$ cat src/rtl/sm3_expnd_core.sv
// sm3_expnd_core: SM3 message expansion. Padded words are collected in a
// 16-word staging buffer. Each full block is copied into a sliding window
// that produces one W_j / W'_j pair per cycle for rounds 0..63.
// Ports:
//   clk, rst_n          clock; asynchronous active-low reset
//   pad_d_i/vld/lst     padded word stream (no stall); lst marks the message's last word
//   pad_ena_o           staging buffer can accept another word
//   expnd_w_o/w1_o      W_j and W'_j for the current round
//   expnd_vld_o/rnd_o   round valid and round index j
//   expnd_sop_o/lst_o   round 0 of any block / round 63 of the final block
//   err_o               sticky protocol error (overflow or misplaced lst)
module sm3_expnd_core (
    input  logic        clk,
    input  logic        rst_n,
    input  logic [31:0] pad_d_i,
    input  logic        pad_vld_i,
    input  logic        pad_lst_i,
    output logic        pad_ena_o,
    output logic [31:0] expnd_w_o,
    output logic [31:0] expnd_w1_o,
    output logic        expnd_vld_o,
    output logic [5:0]  expnd_rnd_o,
    output logic        expnd_sop_o,
    output logic        expnd_lst_o,
    output logic        err_o
);
    typedef enum logic {IDLE, EXPAND} state_t;

    state_t      state_q, state_d;
    logic [31:0] stage_q [16];
    logic [31:0] stage_d [16];
    logic [31:0] win_q [16];
    logic [31:0] win_d [16];
    logic [4:0]  stage_cnt_q, stage_cnt_d;
    logic        stage_lst_q, stage_lst_d;
    logic        blk_lst_q, blk_lst_d;
    logic        err_q, err_d;
    logic [5:0]  rnd_q, rnd_d;
    logic        accept, xfer, last_rnd;
    logic [31:0] p1_in, new_w;

    always_comb begin
        accept   = pad_vld_i && stage_cnt_q != 5'd16;
        last_rnd = state_q == EXPAND && rnd_q == 6'd63;
        // A full stage moves into the window when idle or as the current block ends,
        // so consecutive blocks stream without a bubble.
        xfer     = stage_cnt_q == 5'd16 && (state_q == IDLE || last_rnd);
        p1_in    = win_q[0] ^ win_q[7] ^ {win_q[13][16:0], win_q[13][31:17]};
        new_w    = p1_in ^ {p1_in[16:0], p1_in[31:17]} ^ {p1_in[8:0], p1_in[31:9]}
                 ^ {win_q[3][24:0], win_q[3][31:25]} ^ win_q[10];
        stage_d = stage_q;
        if (accept)
            stage_d[stage_cnt_q[3:0]] = pad_d_i;
        stage_cnt_d = xfer ? 5'd0 : stage_cnt_q + 5'(accept);
        stage_lst_d = xfer ? 1'b0 : stage_lst_q | (accept & pad_lst_i);
        blk_lst_d   = xfer ? stage_lst_q : blk_lst_q;
        err_d       = err_q | (pad_vld_i & ~accept)
                    | (accept & pad_lst_i & (stage_cnt_q != 5'd15));
        state_d     = xfer ? EXPAND : last_rnd ? IDLE : state_q;
        rnd_d       = xfer ? 6'd0 : state_q == EXPAND ? rnd_q + 6'd1 : rnd_q;
        for (int i = 0; i < 15; i++)
            win_d[i] = xfer ? stage_q[i] : state_q == EXPAND ? win_q[i+1] : win_q[i];
        win_d[15] = xfer ? stage_q[15] : state_q == EXPAND ? new_w : win_q[15];
    end

    always_ff @(posedge clk or negedge rst_n) begin
        if (!rst_n) begin
            state_q     <= IDLE;
            stage_cnt_q <= '0;
            stage_lst_q <= 1'b0;
            blk_lst_q   <= 1'b0;
            err_q       <= 1'b0;
            rnd_q       <= '0;
            for (int i = 0; i < 16; i++) begin
                stage_q[i] <= '0;
                win_q[i]   <= '0;
            end
        end else begin
            state_q     <= state_d;
            stage_cnt_q <= stage_cnt_d;
            stage_lst_q <= stage_lst_d;
            blk_lst_q   <= blk_lst_d;
            err_q       <= err_d;
            rnd_q       <= rnd_d;
            stage_q     <= stage_d;
            win_q       <= win_d;
        end
    end

    assign pad_ena_o   = stage_cnt_q != 5'd16;
    assign expnd_w_o   = win_q[0];
    assign expnd_w1_o  = win_q[0] ^ win_q[4];
    assign expnd_vld_o = state_q == EXPAND;
    assign expnd_rnd_o = rnd_q;
    assign expnd_sop_o = expnd_vld_o && rnd_q == 6'd0;
    assign expnd_lst_o = expnd_vld_o && rnd_q == 6'd63 && blk_lst_q;
    assign err_o       = err_q;
endmodule

$ cat config.mk
export PLATFORM = asap7
export DESIGN_NAME = sm3_expnd_core
export DESIGN_NICKNAME = d
export VERILOG_FILES = /design/src/rtl/sm3_expnd_core.sv
export SDC_FILE = /design/constraint.sdc
export NUM_CORES = 2
export LEC_CHECK = 0
export ABC_AREA = 1
export BUFFER_PORTS_ARGS = -buffer_cell BUFx4_ASAP7_75t_R
export CAP_MARGIN = 20
export CORE_ASPECT_RATIO = 1.2
export CORE_MARGIN = 1
export CORE_UTILIZATION = 57
export CORNER = TC
export DETAILED_ROUTE_END_ITERATION = 12
export GPL_TIMING_DRIVEN = 1
export PLACE_DENSITY = 0.87
export SLEW_MARGIN = 5
export SYNTH_ARGS = -nofsm -noshare
export SYNTH_HDL_FRONTEND = slang
export SYNTH_SLANG_ARGS = --single-unit
$ cat constraint.sdc
# times in ps, capacitances in fF
create_clock -name clk -period 355 [get_ports clk]
set_clock_uncertainty 5 [all_clocks]
set_input_delay 71 -clock clk [delete_from_list [all_inputs] [get_ports clk]]
set_output_delay 71 -clock clk [all_outputs]
set_load 1 [all_outputs]
==> impl_metrics.toml <==
[logic_synthesis]
synthFlopType = "DFFASRHQNx1"
syn_inst = 5315
ys_top_cells_by_count = "DFFASRHQNx1, NOR2x1, AO21x1"
synthArstFlopShare_pct = 100.0
synth-seq-cells = 1039
synth-seq-area-share_pct = 49.50
ys_top_cells_by_area = "DFFASRHQNx1, NOR2x1, OAI21x1"
yosysWarnings = 1
synth_cell_types = 31
synth_area_um2 = 795.7
yosys.area.top_type = "DFFASRHQNx1"
synth_most_common_cell = "DFFASRHQNx1"
synth_top_area_share_pct = 49.50
synth.avg_cell_area_um2 = 0.1497

[clock_tree]
cts_buffers = 52
cts_sinks = 1039
h-tree-depth = 2
cts_tree = "built"
insertion_delay_ps = 109
clk_path_buf_depth = 3
root_buffer = "BUFx8"
clkTransAtPathRegs_ps = 25

[layout]
syn_to_final_growth_pct = 16.71
drive_above_1_share_pct = 23.32
final_area_um2 = 928.7
nets = 6572
nFillCells = 5559
seqCellArea_um2 = 393.9
multi_input_area_um2 = 361.6
num_antenna_cells = 0

[sta]
finalWorstSetupSlack_ps = -35.55
rsz0062_at_grt = "yes"
worst_pin_slew_ps = 262.2
fin_crit_sh_pct = 110.0
setup_viol = 530
slew_violations = 0
period_minus_slack_ps = 390.6
max_freq_mhz = 2560
hold_viol = 0
timing.slew.headroom_pct = 18.05

[global_route]
grt_start_max_net_pins = 91
grt_pass1_wl_mm = 29.76
gr-total-overflow = 0
use_m3_pct = 34.00
grt_use_m2_pct = 34.10
first_global_vias = 48952
track_usage_pct = 15.33
use_m4_pct = 4.151
grt_busiest_layer = "M2"

[worst_setup_path]
cp.required_ps = 431
critPathMaxFanout = 7
cp.arrival_ps = 467
max_stage_delay_ps = 68
path_class = "reg2reg"
worstSetupStartpointType = "register"
cp_cell_sequence = "NOR2x2, NAND2x2, NOR2x2, NAND2x2, NOR2x2, BUFx3, OA21x2, BUFx12f, BUFx12f, BUFx6f, BUFx12f, OAI21x1, OA21x2"
end_kind = "register"
slowest_stage = "DFFASRHQNx1"

[route]
wl_m3_mm = 10.87
first_iter_violations = 1520
m4_length_mm = 3.456
antenna_left = 0
drt_wl_total_mm = 20.37
drt-pass1-iter-count = 4
wl_per_cell_um = 2.928
post-route-drc-count = 0
drt-m2-wl_mm = 5.501
vias_per_cell = 7.928
vias = 55136

[hold_path]
hold_class = "in2reg"

[power]
irDropWorstVdd_uv = 8426
p_per_area_nw_per_um2 = 21630
total_power_mw = 20.08
p_leak_nw = 738.6

[floorplanning]
die_w_um = 36.11
core_um2 = 1389
die_area_um2 = 1550
io_pins = 111
initial_utilization_pct = 57.28
die-height_um = 42.93
rows = 151

[place]
port_buffers = 110
place_congestion = 0.6007
dpl_cell_area_um2 = 866.1
hpwl_mm = 12.91

[flow_run]
cap_violations = 0

[outcome]
violations = "setup timing"
status = "finished with violations"
## worst max-delay path, delay by kind of cell (launching register included)
kind	cells	cell delay [ps]
flops	1	68
compound gates	3	72
simple gates	5	84
buf+inv	5	119
## metrics by stage
stage,instances,hold slack (ps),util [%],worst slack [ps],setup TNS (ps)
2_1_floorplan,6353,44.84,-,10.66,0
3_3_place_gp,6682,56.75,62.35,-6.095,-21.42
3_5_place_dp,6682,58.04,62.35,-6.630,-57.33
4_1_cts,6931,1.015,66.45,-36.23,-8018
5_1_grt,6955,-0.2533,66.85,-39.91,-11971
6_report,6955,5.454,66.85,-35.55,-8432
## flip-flops by register name, indices dropped and copies added, names as in the netlist
signal	flops
expnd_rnd_o	6
stage_lst_q	1
win_q	480
stage_q	512
expnd_w_o	32
blk_lst_q	1
err_o	1
stage_cnt_q	5
expnd_vld_o	1
## timing repair
item	in CTS	in global routing
setup endpoints to repair	289	586
setup buffers	79	17
pin swaps	199	14
resized for setup	335	60
hold buffers	17	2
hold endpoints to repair	123	2
gates cloned	59	11
## cells by family after synthesis
group,count (synthesis),synth area share (%)
simple gates,1761,19.60
compound gates,1706,22.17
flops,1039,49.50
buf+inv,639,5.321
xor+xnor,169,3.406
other cells,1,0.005497
## per-layer routing
layer,vias up,part of all wire (%)
M5,10,2.6
M4,356,17
M2,30755,27
M3,5480,53
M1,18535,-
M7,-,0
M6,0,0.034
## cell usage in the layout (no fill, tap or decap), drive strengths merged
cell type	n
AO21	535
OA21	482
INV	233
NAND2	519
TIEHI	1039
NAND3	20
XOR2	144
AND4	2
AOI21	195
DFFASRHQN	1039
XNOR2	25
BUF	630
OAI21	492
OR4	2
AND3	16
AND2	144
NOR2	975
OAI22	1
OR2	47
AOI22	1
OR3	36
## final cells by class
cell class                      count  area share [%]
Multi-Input combinational cell   3636           38.94
Tap cell                          378           1.187
Inverter                          218           1.049
Clock inverter                     15          0.1397
Timing Repair Buffer              550           9.134
Clock buffer                       80           2.247
Tie cell                         1039           4.894
Sequential cell                  1039           42.41
## worst paths after layout
path / start / to / slack (ps) / cells after the start
worst max-delay path: expnd_rnd_o[0] / win_q[66] / -36 / 13
max in group asynchronous: rst_n / win_q[94] / 215 / 3
worst min register to register: stage_q[434] / win_q[434] / 58 / 3
worst min-delay path: pad_d_i[17] / stage_q[49] / 5 / 2
worst max register to register: expnd_rnd_o[0] / win_q[66] / -36 / 13
min in group asynchronous: rst_n / win_q[444] / 17 / 3
## power by group
part / internal [mW] / switching (mW) / leakage, nW
sequential: 6.04 / 1.73 / 192
clock: 1.25 / 1.22 / 33.7
combinational: 4.86 / 4.98 / 513
No activity file was read; power rests on OpenSTA's default activity.
